--- config.mk ---
export PLATFORM = asap7
export DESIGN_NAME = lane_arb_mux
export DESIGN_NICKNAME = d
export VERILOG_FILES = /design/src/rtl/lane_arb_mux.sv
export SDC_FILE = /design/constraint.sdc
export NUM_CORES = 1
export LEC_CHECK = 0
export ABC_AREA = 1
export BUFFER_PORTS_ARGS = -buffer_cell BUFx3_ASAP7_75t_R
export CAP_MARGIN = 30
export CORE_MARGIN = 1.2
export CORE_UTILIZATION = 45
export CORNER = TC
export DETAILED_ROUTE_END_ITERATION = 7
export PLACE_DENSITY = 0.66
export RECOVER_POWER = 25
export SYNTH_ARGS = -nofsm -noshare
export SYNTH_HDL_FRONTEND = slang
export SYNTH_SLANG_ARGS = --single-unit
--- constraint.sdc ---
# times in ps, capacitances in fF
create_clock -name clk -period 270 [get_ports clk]
set_input_delay 81 -clock clk [delete_from_list [all_inputs] [get_ports clk]]
set_output_delay 81 -clock clk [all_outputs]
set_load 5 [all_outputs]
--- src/rtl/lane_arb_mux.sv ---
// lane_arb_mux: merges NUM_CH receive lanes onto one registered transmit lane.
// Each lane buffers into its own DEPTH-entry FIFO. A round-robin arbiter pops
// one head word per load cycle into the output register, tagged with its lane.
//
// Ports:
//   clk, rst_n    clock, asynchronous active-low reset
//   enable        gates new writes (buffered words still drain)
//   data_rx       NUM_CH packed lanes, lane i at [i*DATA_W +: DATA_W]
//   data_rx_vld   per-lane valid
//   data_rx_rdy   per-lane ready (enable && !fifo_full, low in reset)
//   data_tx       merged output word (registered)
//   data_tx_ch    source lane of data_tx (registered)
//   data_tx_vld   output valid (registered)
//   data_tx_rdy   downstream ready
//   fifo_full     per-lane FIFO full flag (registered)
//   data_tx_par   even parity of data_tx, only with LANE_ARB_MUX_PARITY_EN
//
// Optional feature macro: LANE_ARB_MUX_PARITY_EN

module lane_arb_mux #(
   parameter int unsigned NUM_CH = 2,
   parameter int unsigned DATA_W = 10,
   parameter int unsigned DEPTH  = 4,
   localparam int unsigned CH_W  = (NUM_CH > 1) ? $clog2(NUM_CH) : 1
) (
   input  logic                     clk,
   input  logic                     rst_n,
   input  logic                     enable,
   input  logic [NUM_CH*DATA_W-1:0] data_rx,
   input  logic [NUM_CH-1:0]        data_rx_vld,
   output logic [NUM_CH-1:0]        data_rx_rdy,
   output logic [DATA_W-1:0]        data_tx,
   output logic [CH_W-1:0]          data_tx_ch,
   output logic                     data_tx_vld,
   input  logic                     data_tx_rdy,
   output logic [NUM_CH-1:0]        fifo_full
`ifdef LANE_ARB_MUX_PARITY_EN
   ,
   output logic                     data_tx_par
`endif
);

   localparam int unsigned AW    = $clog2(DEPTH);
   localparam int unsigned PTR_W = AW + 1;

   logic [DATA_W-1:0] mem_q  [NUM_CH][DEPTH];
   logic [DATA_W-1:0] head_c [NUM_CH];

   logic [PTR_W-1:0]  wptr_q [NUM_CH];
   logic [PTR_W-1:0]  wptr_d [NUM_CH];
   logic [PTR_W-1:0]  rptr_q [NUM_CH];
   logic [PTR_W-1:0]  rptr_d [NUM_CH];
   logic [PTR_W-1:0]  cnt_q  [NUM_CH];
   logic [PTR_W-1:0]  cnt_d  [NUM_CH];

   logic [NUM_CH-1:0] full_q, full_d;
   logic [NUM_CH-1:0] nonempty_c, wr_c, pop_c;

   logic [CH_W-1:0]   last_q, last_d;
   logic [DATA_W-1:0] tx_q, tx_d;
   logic [CH_W-1:0]   tx_ch_q, tx_ch_d;
   logic              tx_vld_q, tx_vld_d;
   logic              load_c;

   // Pointer increment wrapping modulo DEPTH.
   function automatic logic [PTR_W-1:0] ptr_inc(input logic [PTR_W-1:0] p);
      return (p == PTR_W'(DEPTH - 1)) ? '0 : p + PTR_W'(1);
   endfunction

   // Ready depends only on registered full state, enable and reset.
   assign data_rx_rdy = {NUM_CH{rst_n & enable}} & ~full_q;

   // Per-lane status and head-of-FIFO words.
   always_comb begin
      for (int i = 0; i < NUM_CH; i++) begin
         nonempty_c[i] = (cnt_q[i] != '0);
         wr_c[i]       = data_rx_vld[i] & rst_n & enable & ~full_q[i];
         head_c[i]     = mem_q[i][rptr_q[i][AW-1:0]];
      end
   end

   // Round-robin grant starting after the last served lane; pops into the output register.
   always_comb begin
      logic found;
      found    = 1'b0;
      load_c   = ~tx_vld_q | data_tx_rdy;
      pop_c    = '0;
      last_d   = last_q;
      tx_d     = tx_q;
      tx_ch_d  = tx_ch_q;
      tx_vld_d = tx_vld_q;
      if (load_c) begin
         tx_vld_d = |nonempty_c;
         for (int k = 1; k <= NUM_CH; k++) begin
            for (int i = 0; i < NUM_CH; i++) begin
               if (!found && nonempty_c[i] &&
                   (((int'(last_q) + k) % int'(NUM_CH)) == i)) begin
                  found    = 1'b1;
                  pop_c[i] = 1'b1;
                  last_d   = CH_W'(i);
                  tx_d     = head_c[i];
                  tx_ch_d  = CH_W'(i);
               end
            end
         end
      end
   end

   // FIFO pointer/count next state; full flag follows the next count.
   always_comb begin
      for (int i = 0; i < NUM_CH; i++) begin
         wptr_d[i] = wptr_q[i];
         rptr_d[i] = rptr_q[i];
         cnt_d[i]  = cnt_q[i];
         if (wr_c[i]) begin
            wptr_d[i] = ptr_inc(wptr_q[i]);
         end
         if (pop_c[i]) begin
            rptr_d[i] = ptr_inc(rptr_q[i]);
         end
         case ({wr_c[i], pop_c[i]})
            2'b10:   cnt_d[i] = cnt_q[i] + PTR_W'(1);
            2'b01:   cnt_d[i] = cnt_q[i] - PTR_W'(1);
            default: cnt_d[i] = cnt_q[i];
         endcase
         full_d[i] = (cnt_d[i] == PTR_W'(DEPTH));
      end
   end

   // Control and output registers.
   always_ff @(posedge clk or negedge rst_n) begin
      if (!rst_n) begin
         for (int i = 0; i < NUM_CH; i++) begin
            wptr_q[i] <= '0;
            rptr_q[i] <= '0;
            cnt_q[i]  <= '0;
         end
         full_q   <= '0;
         last_q   <= CH_W'(NUM_CH - 1);
         tx_q     <= '0;
         tx_ch_q  <= '0;
         tx_vld_q <= 1'b0;
      end else begin
         for (int i = 0; i < NUM_CH; i++) begin
            wptr_q[i] <= wptr_d[i];
            rptr_q[i] <= rptr_d[i];
            cnt_q[i]  <= cnt_d[i];
         end
         full_q   <= full_d;
         last_q   <= last_d;
         tx_q     <= tx_d;
         tx_ch_q  <= tx_ch_d;
         tx_vld_q <= tx_vld_d;
      end
   end

   // FIFO storage; contents are don't-care after reset.
   always_ff @(posedge clk) begin
      for (int i = 0; i < NUM_CH; i++) begin
         if (wr_c[i]) begin
            mem_q[i][wptr_q[i][AW-1:0]] <= data_rx[i*DATA_W +: DATA_W];
         end
      end
   end

   assign data_tx     = tx_q;
   assign data_tx_ch  = tx_ch_q;
   assign data_tx_vld = tx_vld_q;
   assign fifo_full   = full_q;

`ifdef LANE_ARB_MUX_PARITY_EN
   logic par_q;

   // Parity tracks the next data_tx value, so it loads and holds with it.
   always_ff @(posedge clk or negedge rst_n) begin
      if (!rst_n) begin
         par_q <= 1'b0;
      end else begin
         par_q <= ^tx_d;
      end
   end

   assign data_tx_par = par_q;
`endif

endmodule
Word level (Yosys, flattened, before mapping)
Memories as Yosys holds them, arrays and structs flattened.
Index checks and enable logic that the tools add are counted.
{"block": "totals", "register_bits": 33, "mem_bits_rw": 80, "input_bits": 26, "out_inout_bits": 16, "memories": 1}
{"block": "classes", "addsub": 10, "order_cmp": 6, "eq_ne": 12, "muxes": 38, "bitwise": 19, "n_reduce_logical": 19}
{"memory": "mem_q", "words": 2, "word_bits": 40, "rd": 2, "rd_ports_with_merged_regs": 0, "wr": 2, "line_no": "46", "rtl": "logic [DATA_W-1:0] mem_q [NUM_CH][DEPTH];"}
{"op": "$mux W10", "n": 10}
{"op": "$mux W40", "n": 2}
{"op": "$logic_not A32 Y1", "n": 2}
{"op": "$bmux W10 S2", "n": 2}
{"op": "$demux W10 S2", "n": 2}
{"op": "$add A3 B1 Y3 const B", "n": 6}
{"op": "$mux W1", "n": 15}
{"op": "$eq A3 B2 Y1 const B", "n": 4}
{"op": "$ge A3 B3 Y1 const B", "n": 4}
{"op": "$mux W3", "n": 4}
{"op": "$not A2 Y3", "n": 4}
{"op": "$pmux W3 S2", "n": 2}
{"op": "$logic_and A1 B1 Y1", "n": 9}
{"op": "$eq A2 B2 Y1 const B", "n": 4}
{"op": "$and A1 B1 Y1", "n": 7}
{"op": "$eq A3 B3 Y1 const B", "n": 2}
{"op": "$lt A3 B1 Y1 const B", "n": 2}
{"op": "$reduce_bool A3 Y1", "n": 2}
{"op": "$sub A3 B1 Y3 const B", "n": 2}
{"op": "$eq A2 B1 Y1 const B", "n": 2}
{"op": "$reduce_bool A4 Y1", "n": 1}
{"op": "$logic_not A1 Y1", "n": 3}
{"op": "$not A1 Y1", "n": 3}
{"op": "$add A1 B1 Y1 const B", "n": 2}
{"op": "7 further kinds", "n": 8}

Longest topological paths before layout
Gate-level depths: netlist of the first run.
{"block": "logic_depth", "word_depth": 24, "depth_mapped": 11, "ltp_nobuf": 10}

Least setup slack after synthesis of the first run
Ideal clock, no wire load.
{"block": "synth_path", "path_type": "register to register", "start": "register cnt_q[2] in the netlist's numbering", "end": "register full_q[0] (netlist: fifo_full[0])", "arrival_time_ps": 280.2, "t_required_ps": 249.8, "path_slack_ps": -30.4, "stages_incl_launch_ff": 10, "path_buffers": 0, "path_cell_list": "DFFASRHQNx1 -> NAND3x2 -> NAND2x1 -> NAND2x2 -> NOR2x2 -> INVx1 -> NAND2x1 -> XOR2x2 -> NAND3x1 -> NOR2x1"}
{"block": "synth_between", "elab_chain_cells": 13, "elab_cells_between_ends": 14}
{"element": "start: declaration", "line_no": "53", "rtl": "logic [PTR_W-1:0] cnt_q [NUM_CH];"}
{"element": "start signal: indexed assignment", "line_no": "147", "rtl": "cnt_q[i] <= cnt_d[i];"}
{"element": "$reduce_bool A3 Y1 (*)", "line_no": "76", "rtl": "nonempty_c[i] = (cnt_q[i] != '0);"}
{"element": "$logic_and A1 B1 Y1 (*) (2 in series)", "line_no": "96", "rtl": "if (!found && nonempty_c[i] &&"}
{"element": "$mux W1 (*)", "line_no": "96"}
{"element": "$mux W1 (*)", "line_no": "92", "rtl": "if (load_c) begin"}
{"element": "$logic_not A1 Y1 (*)", "line_no": "96"}
{"element": "$logic_and A1 B1 Y1 (*) (2 in series)", "line_no": "96"}
{"element": "$mux W1 (*)", "line_no": "96"}
{"element": "$mux W2 (*)", "line_no": "92"}
{"element": "$eq A2 B1 Y1 / $eq A2 B2 Y1 (equally long branches)", "line_no": "121", "rtl": "case ({wr_c[i], pop_c[i]})"}
{"element": "$pmux W3 S2 (*)", "line_no": "121"}
{"element": "$eq A3 B3 Y1 (*)", "line_no": "126", "rtl": "full_d[i] = (cnt_d[i] == PTR_W'(DEPTH));"}
{"element": "net full_d[0]", "line_no": "56", "rtl": "logic [NUM_CH-1:0] full_q, full_d;"}
{"element": "end signal: assignment", "line_no": "149", "rtl": "full_q <= full_d;"}
{"element": "end: declaration", "line_no": "56"}
Mark *: on every way through the listed nets, which the timed path passes. The rest lies on a longest branch. The select of a mux whose other input is x is not followed.
A chain may end at the register's enable or synchronous reset.

Final worst setup path of the first run
Ends and elaborated chain as after synthesis.

==> results of run 1 <==
==> cells by family after synthesis <==
group | after synthesis
and+or+nand+nor | 157
other | 1
xor gates and xnor gates | 11
buffers and inverters | 69
AOI/OAI and AO/OA | 194
DFF | 109
==> how the worst min path moves through the flow <==
stage                      startpoint           end  slack, ps
after floorplan                 rst_n        last_q         54
after global placement     data_tx[9]    data_tx[9]         58
after CTS                 data_rx[15]  mem_q[0][65]         29
after detailed placement   data_tx[5]    data_tx[5]         58
after global routing      data_rx[15]  mem_q[0][45]         26
final                     data_rx[15]  mem_q[0][65]         31
==> power breakdown <==
group	internal (W)	switching (W)	leakage, nW	total [W]
Combinational	0.000731	0.000657	42.4	0.00139
Clock	0.000197	0.000155	3.73	0.000351
Sequential	0.000915	0.000181	23.6	0.00110
==> placed cells by master, fill, tap and decap left out, drive strengths merged <==
master	synthesis	final
AO32	1	1
OAI22	10	10
XOR2	11	11
INV	37	37
NAND2	17	17
AOI21	7	7
NOR2	97	97
NAND3	5	5
TIEHI	1	29
OR4	1	1
AND3	6	6
DFFASRHQN	29	29
DFFHQN	80	80
AND4	11	11
AND2	13	13
OR3	1	1
OR2	2	2
OAI21	7	7
NOR3	4	4
BUF	32	122
AO21	169	169
==> critical path: stages (launching register included) <==
cell         delay (ps)
DFFASRHQNx1          77
NAND3x2              35
NAND2x2              18
NAND2x2              18
NOR2x2               18
BUFx3                22
NAND2x1              11
AOI21x1              12
OAI21x1              20
NAND3x1              14
NOR2x1               11
==> timing repair <==
item | CTS | global route
pin swaps | 14 | 9
gates resized for setup | 4 | 5
setup buffers | 7 | 6
endpoints found under the setup margin | 7 | 25
cloned | 0 | 1
hold endpoints to repair | 0 | 0
==> metal layers <==
metal  up-vias  wire, um  part of all wire
M1        1997         -                 -
M2        2713       548              0.40
M3         204       703              0.51
M4          37        97             0.070
M5           0        34             0.025
M6           0         0                 0
M7           -         0                 0
==> flip-flops by register name, summed over array words and instances, names as in the netlist <==
register and cells:
mem_q 80, data_tx 10, cnt_q 6, rptr_q 4
wptr_q 4, fifo_full 2, data_tx_ch 1, data_tx_vld 1
last_q 1
==> area by class of cell <==
class                           instances  area [um2]
Tap cell                               92        2.68
Fill cell                             818        69.1
Multi-Input combinational cell        362        35.5
Inverter                               37        1.79
Clock buffer                           16        2.65
Sequential cell                       109        34.3
Tie cell                               29        1.27
Timing Repair Buffer                  106        10.2
==> stage by stage <==
step,cells,util
after global routing,751,0.561
after CTS,744,0.556
after floorplan,569,-
after global placement,722,0.535
final,751,0.561
after detailed placement,722,0.535
==> impl_results.md, run 1 <==
* Count of pins over their slew limit at 0
* Min cycle time layout at approximately 280 ps
* Pre-CTS setup slack at -27.8 ps
* Finish-stage setup viols at 5
* Least-Margin Pin Slew at around 140 ps
* Final hold violation count at 0
* Number of violations of the max-capacitance limit at 0
* Post-route worst hold slack at about 31 ps
* Die W at between 15 and 20 um
* Avg Cell Area, Syn at 0.136 um2
* GR Layer Usage M4 at 0.0266
* Final instance area at slightly below 90 um2
* Violations in the final reports: negative setup slack
* Drt initial violations at around 110
* Area fraction in compound gates after synthesis at 0.245
* Global Route M3 Usage at 0.156
* Worst R2R Start: cnt_q[2]
* Later-pin clock latency in the skew report at 68 ps
* WP data required at 321 ps
* TritonCTS clock tree: built
* Number of placement rows at 46
* Largest family of logic cells by synthesized area: compound AO/OA/AOI/OAI gates
* Cell area power density at 32,100 nW/um2
* Top fanout value on the critical path at 3
* Library cell occupying the most area in the post-synthesis netlist: DFFHQNx1
* Crit path DAT at 327 ps
* Total CTS buffers at 9
* Fin Setup TNS at -18.1 ps
* Drt pass-1 iters at 3
* Post-synthesis sequential area ratio at 0.467
* Clock transition at the registers of the reported paths at roughly 32 ps
* Total standard cell area after synthesis at 73.6 um2
* Core region area at 158 um2
* Register-to-Register Setup Slack at -6 ps
* Vias in the first global route at 4,582
* Post-route worst setup slack at -6.19 ps
* Number of antenna-violating nets in the routed design at 0
* Area after detailed placement at 84.3 um2
* Critical path endpoint category: flop
* Top-level I/O count at 42
* Depth of the most critical reg-to-reg path at 10
* Number of instances in the synthesized netlist at 541
* Worst setup startpoint: cnt_q[2]
* Initial core utilization at 0.467
* Port buffer count at just over 40
* Top cell type's share of synthesized area at 0.317
* Simple-gate portion of the synthesized area at 0.208
* Maximum vdd drop at 0.00787 V
* Primary FF master, synth: DFFHQNx1
* Top cell types by occurrence after synthesis: AO21x1, NOR2x1, DFFHQNx1, INVx1, BUFx2
* Share of the clock period used by the worst path at 1.02
* Total grt overflow at 0
* Remaining DRCs at 0
* RSZ-0062 raised after global routing: true
* Fraction of synthesis flops using an asynchronous set or reset pin at 0.266
* Antenna Cells at 0
* Cell types with the largest area share after synthesis: DFFHQNx1, AO21x1, DFFASRHQNx1
* Relative slew slack at 0.566
* Achievable Freq at 3620 MHz
* Vias post-DR at about 5,000
* M2 Resource Use GR at 0.163
* Number of instances on the worst hold path at 2
* Maximum root-to-sink buffer count at 2
* WL/cell at 1.84 um
* Post-synthesis share of cell area spent on full adders, half adders and majority gates at 0
* Vias per Instance at 6.59
* Die area at 231 um2
* Total routing usage reported by global routing at 0.0749
* Setup Crit Path Kind: reg2reg
* FF-to-FF End: fifo_full[0]
* Share of the synthesized netlist area taken by xor and xnor gates at 0.0240
* Element type at the critical path start: flop
* Hold_buf cts at 0
* Share of post-route cells with drive strength above 1 at 0.259
* Critical path capture point: fifo_full[0]
* Overall die height at around 15 um
* Hold crit path type: in2reg
* Max Clock Skew at 5.08 ps
* Number of storage elements in the synthesis netlist at 109
* Final Wtd Congestion at 0.524
* Most frequently used cell type in the post-synthesis netlist: AO21x1
* Busiest layer in global routing: M2
* H-tree levels at 3
* Total leakage power at 69.7 nW
* TritonCTS sink count at 109
* Number of distinct library cell variants in the gate-level netlist after synthesis at 29
* First-pass GRT wire length at roughly 2200 um
* Net count, final at 680
* Cell chosen for the clock root: BUFx4
* Yosys warning total at 1
* Status: complete, but fails checks
* Final WL at 1380 um
* Hpwl dp at 979 um
* Largest net degree at the start of global routing at 30
* Synthesis-to-finish area growth at 20.3%
* Total design power at approximately 0.0028 W
No activity file was read; power rests on OpenSTA's default activity.
==> run 2: changes to the inputs <==
Settings changed: PLACE_DENSITY 0.66 to 0.63.
Clock period 270 ps to 340 ps, I/O delays scaled along.
==> impl_results.md, run 2 (synthesis results as in run 1) <==
* Status: finished, final reports clean (was complete, but fails checks)
* Cell chosen for the clock root: BUFx4 (unchanged)
* Largest net degree at the start of global routing at 30 (unchanged)
* Total design power at 0.00212 W (was 0.00284 W)
* Top fanout value on the critical path at 4 (was 3)
* Total grt overflow at 0 (unchanged)
* RSZ-0062 raised after global routing: false (was true)
* Top-level I/O count at 42 (unchanged)
* Core region area at 158 um2 (unchanged)
* Post-route worst hold slack at 50.3 ps (was 30.7 ps)
* Synthesis-to-finish area growth at 12.9% (was 20.3%)
* Drt initial violations at 74 (was 112)
* Final WL at 1300 um (was 1380 um)
* Final Wtd Congestion at 0.547 (was 0.524)
* Die W at 15.2 um (unchanged)
* Vias in the first global route at 4,512 (was 4,582)
* Leading cell types in the layout, fill and taps excluded: AO21x1, NOR2x1, DFFHQNx1 (was AO21x1, NOR2x1, BUFx3)
* Later-pin clock latency in the skew report at 68 ps (about the same)
* Achievable Freq at 3160 MHz (was 3620 MHz)
* Most common cell after layout, fill and taps aside: AO21x1 (unchanged)
* Hpwl dp at 912 um (was 979 um)
* Total CTS buffers at 9 (unchanged)
* Min cycle time layout at 317 ps (was 276 ps)
* PostCTS Resize Cnt at 0 (was 4)
* Port buffer count at 41 (unchanged)
* Hold crit path type: in2reg (unchanged)
* Share of post-route cells with drive strength above 1 at 0.189 (was 0.259)
* Fillcell total at 851 (was 818)
* WL/cell at 1.85 um (was 1.84 um)
* Antenna Cells at 0 (unchanged)
* Fin Setup TNS at 0 ps (was -18.1 ps)
* Flip-flop count of the largest register, all copies and words added at 80 (unchanged)
* Crit path DAT at 368 ps (was 327 ps)
* Count of pins over their slew limit at 0 (unchanged)
* Number of placement rows at 46 (unchanged)
* Cell area power density at 25,500 nW/um2 (was 32,100 nW/um2)
* Clock transition at the registers of the reported paths at 34 ps (was 32 ps)
* Initial core utilization at 0.467 (unchanged)
* Overall die height at 15.2 um (unchanged)
* Max Clock Skew at 5.06 ps (was 5.08 ps)
* Vias post-DR at 4,653 (was 4,951)
* Remaining DRCs at 0 (unchanged)
* Setup Crit Path Kind: reg2reg (unchanged)
* Maximum root-to-sink buffer count at 2 (unchanged)
* Finish-stage setup viols at 0 (was 5)
* Net count, final at 635 (was 680)
* H-tree levels at 3 (unchanged)
* Maximum vdd drop at 0.00617 V (was 0.00787 V)
* Final hold violation count at 0 (unchanged)
* Total leakage power at 59.7 nW (was 69.7 nW)
* Number of violations of the max-capacitance limit at 0 (unchanged)
* Relative slew slack at 0.533 (was 0.566)
* Least-Margin Pin Slew at 149 ps (was 139 ps)
* Number of antenna-violating nets in the routed design at 0 (unchanged)
* TritonCTS sink count at 109 (unchanged)
* Die area at 231 um2 (unchanged)
* # Post-CTS Setup Buffers at 0 (was 7)
* Share of the clock period used by the worst path at 0.932 (was 1.02)
* Register-to-Register Setup Slack at 23 ps (was -6 ps)
* First-pass GRT wire length at 2160 um (was 2220 um)
* Drt pass-1 iters at 3 (unchanged)
* Hold_buf cts at 0 (unchanged)
* Critical path endpoint category: flop (unchanged)
* Total routing usage reported by global routing at 0.0723 (was 0.0749)
* Element type at the critical path start: flop (unchanged)
* TritonCTS clock tree: built (unchanged)
* WP data required at 391 ps (was 321 ps)
* Vias per Instance at 6.59 (about the same)
[run 2: cell types whose count changed in the layout (fill, tap and decap cells not counted), sizes merged]
cell / delta
BUF: -50
CKINVDC: +1
INV: +4
[run 2: layout make-up]
type	instances	area (um2)	share of cell area
flip-flops and latches	109	34.3	0.413
well taps	92	2.68	0.0323
clock inverters	5	0.758	0.00913
inverters	37	1.74	0.0209
repair buffers	61	5.47	0.0659
clock buffers	11	1.79	0.0216
multi-input cells	362	35.0	0.421
tie cells	29	1.27	0.0153
[run 2: metal layers]
metal	vias to the layer above	wire, um	GRT usage
M1	1907	-	-
M2	2538	533	0.158
M3	167	659	0.152
M4	41	73	0.0199
M5	0	36	0.0195
M6	0	0	0
M7	-	0	0
[run 2: worst max-delay path, stage by stage (launching register included)]
cell and delay, ps:
DFFASRHQNx1 89, NAND3x2 39, NAND2x1 27, NAND2x2 29
BUFx3 28, NAND2x1 11, NAND2x1 22, XOR2x2 30
NAND3x1 12, NOR2x1 12
[run 2: path summary, 6_finish.rpt]
path,to,cells past startpoint,startpoint
max,fifo_full[0],9,cnt_q[2]
min,mem_q[0][66],2,data_rx[16]
max reg2reg,fifo_full[0],9,cnt_q[2]
min reg2reg,data_tx[8],1,data_tx[8]
max in group asynchronous,last_q,2,rst_n
min in group asynchronous,cnt_q[3],2,rst_n
[run 2: where the power goes]
part           internal [W]  switching, W  leakage [nW]
Combinational      0.000503      0.000482          33.0
Sequential         0.000727      0.000151          23.6
Clock              0.000117      0.000139          3.19
Total               0.00135      0.000771          59.7
[run 2: metrics by stage]
stage                     std cells  area, um2   util  worst slack [ps]
after floorplan                 569       74.8      -              19.8
after global placement          690       80.7  0.512              14.4
after detailed placement        690       80.7  0.512              11.2
after CTS                       706       83.3  0.528              22.6
after global routing            706       83.0  0.527              11.0
final                           706       83.0  0.527              23.3
==> run 3: changes to the inputs <==
Settings changed: CTS_BUF_LIST from default to BUFx8_ASAP7_75t_R.
==> impl_results.md, run 3 (synthesis results as in run 1) <==
* Final Wtd Congestion at 0.547 (unchanged)
* Area after detailed placement at 80.7 um2 (unchanged)
* Total grt overflow at 0 (unchanged)
* Remaining DRCs at 0 (unchanged)
* Element type at the critical path start: flop (unchanged)
* Vias per Instance at 6.60 (was 6.59)
* H-tree levels at 3 (unchanged)
* Initial core utilization at 0.467 (unchanged)
* Min cycle time layout at 314 ps (was 317 ps)
* Fin Setup TNS at 0 ps (unchanged)
* Core region area at 158 um2 (unchanged)
* Net count, final at 635 (unchanged)
* Maximum root-to-sink buffer count at 2 (unchanged)
* Hold crit path type: reg2reg (was in2reg)
* Share of the clock period used by the worst path at 0.922 (was 0.932)
* Drt pass-1 iters at 4 (was 3)
* Die area at 231 um2 (unchanged)
* Count of pins over their slew limit at 0 (unchanged)
* Vias post-DR at 4,657 (was 4,653)
* Total CTS buffers at 9 (unchanged)
* Largest net degree at the start of global routing at 30 (unchanged)
* Flip-flop count of the largest register, all copies and words added at 80 (unchanged)
* Top-level I/O count at 42 (unchanged)
* Cell area power density at 25,400 nW/um2 (was 25,500 nW/um2)
* Cell chosen for the clock root: BUFx8 (was BUFx4)
* Top fanout value on the critical path at 4 (unchanged)
* Post-route worst setup slack at 26.5 ps (was 23.3 ps)
* Most common cell after layout, fill and taps aside: AO21x1 (unchanged)
* Die W at 15.2 um (unchanged)
* Post-route insts no fill at 706 (unchanged)
* WL/cell at 1.85 um (about the same)
* Clock transition at the registers of the reported paths at 22 ps (was 34 ps)
* Crit path DAT at 353 ps (was 368 ps)
* Max Clock Skew at 4.82 ps (was 5.06 ps)
* Least-Margin Pin Slew at 150 ps (was 149 ps)
* Total routing usage reported by global routing at 0.0728 (was 0.0723)
* Fillcell total at 844 (was 851)
* Overall die height at 15.2 um (unchanged)
* Hold_buf cts at 0 (unchanged)
* Vias in the first global route at 4,504 (was 4,512)
* Total design power at 0.00211 W (was 0.00212 W)
* Later-pin clock latency in the skew report at 58 ps (was 68 ps)
* Number of violations of the max-capacitance limit at 0 (unchanged)
* Critical path endpoint category: flop (unchanged)
* RSZ-0062 raised after global routing: false (unchanged)
* Final WL at 1300 um (about the same)
* Leading cell types in the layout, fill and taps excluded: AO21x1, NOR2x1, DFFHQNx1 (unchanged)
* PostCTS Resize Cnt at 0 (unchanged)
* WP data required at 379 ps (was 391 ps)
* Final hold violation count at 0 (unchanged)
* Port buffer count at 41 (unchanged)
* Finish-stage setup viols at 0 (unchanged)
* Synthesis-to-finish area growth at 12.7% (was 12.9%)
* Hpwl dp at 912 um (unchanged)
* Pre-CTS setup slack at 11.2 ps (unchanged)
* Dpl cells at 690 (unchanged)
* Total leakage power at 59.5 nW (was 59.7 nW)
* Maximum vdd drop at 0.00539 V (was 0.00617 V)
* Share of post-route cells with drive strength above 1 at 0.187 (was 0.189)
* TritonCTS clock tree: built (unchanged)
* # Post-CTS Setup Buffers at 0 (unchanged)
* Achievable Freq at 3190 MHz (was 3160 MHz)
* Number of placement rows at 46 (unchanged)
* Drt initial violations at 72 (was 74)
* Final instance area at 82.9 um2 (was 83.0 um2)
* Setup Crit Path Kind: reg2reg (unchanged)
* TritonCTS sink count at 109 (unchanged)
* Number of antenna-violating nets in the routed design at 0 (unchanged)
* First-pass GRT wire length at 2160 um (about the same)
* Status: finished, final reports clean (unchanged)
* Relative slew slack at 0.530 (was 0.533)
* Antenna Cells at 0 (unchanged)
[run 3: changes by cell type in the layout (fill, tap and decap cells not counted)]
cell     previous run  this run
BUFx24              2         0
BUFx4               9         0
BUFx8               0         9
INVx4               0         2
NAND2x1            13        14
NAND2x2             4         3
[run 3: worst paths after layout]
| check | start | end | slack, ps | cells past startpoint |
|---|---|---|---|---|
| worst max register to register | cnt_q[2] | fifo_full[0] | 26 | 9 |
| max in group asynchronous | rst_n | last_q | 186 | 2 |
| worst max-delay path | cnt_q[2] | fifo_full[0] | 26 | 9 |
| worst min register to register | data_tx[8] | data_tx[8] | 57 | 1 |
| min in group asynchronous | rst_n | fifo_full[0] | 81 | 2 |
| worst min-delay path | data_tx[8] | data_tx[8] | 57 | 1 |
[run 3: worst max-delay path, cell delays in order, from the launching register on]
cell and delay, ps:
DFFASRHQNx1 86, NAND3x2 38, NAND2x1 27, NAND2x2 29
BUFx3 28, NAND2x1 11, NAND2x1 22, XOR2x2 30
NAND3x1 12, NOR2x1 12
[run 3: metrics by stage]
| step | util | hold slack [ps] |
|---|---|---|
| after CTS | 0.528 | 58.0 |
| after global placement | 0.512 | 58.0 |
| after detailed placement | 0.512 | 58.1 |
| after global routing | 0.526 | 59.3 |
| after floorplan | - | 55.9 |
| final | 0.526 | 57.1 |
[run 3: layout make-up]
cell class	instances	area [um2]	area share
clock buffers	9	1.57	0.0190
clock inverters	7	0.933	0.0113
flip-flops and latches	109	34.3	0.414
multi-input cells	362	34.9	0.421
inverters	37	1.74	0.0209
repair buffers	61	5.47	0.0659
tie cells	29	1.27	0.0153
well taps	92	2.68	0.0324
[run 3: power by group]
group / switching [W] / internal [W] / total (W) / leakage, nW
Combinational: 0.000482 / 0.000503 / 0.000984 / 32.9
Clock: 0.000142 / 0.000104 / 0.000246 / 3.04
Sequential: 0.000151 / 0.000729 / 0.000879 / 23.6
[run 3: metal layers]
metal	track usage	wire, um	up-vias
M1	-	-	1907
M2	0.159	523	2518
M3	0.152	659	184
M4	0.0230	86	48
M5	0.0190	35	0
M6	0	0	0
M7	0	0	-
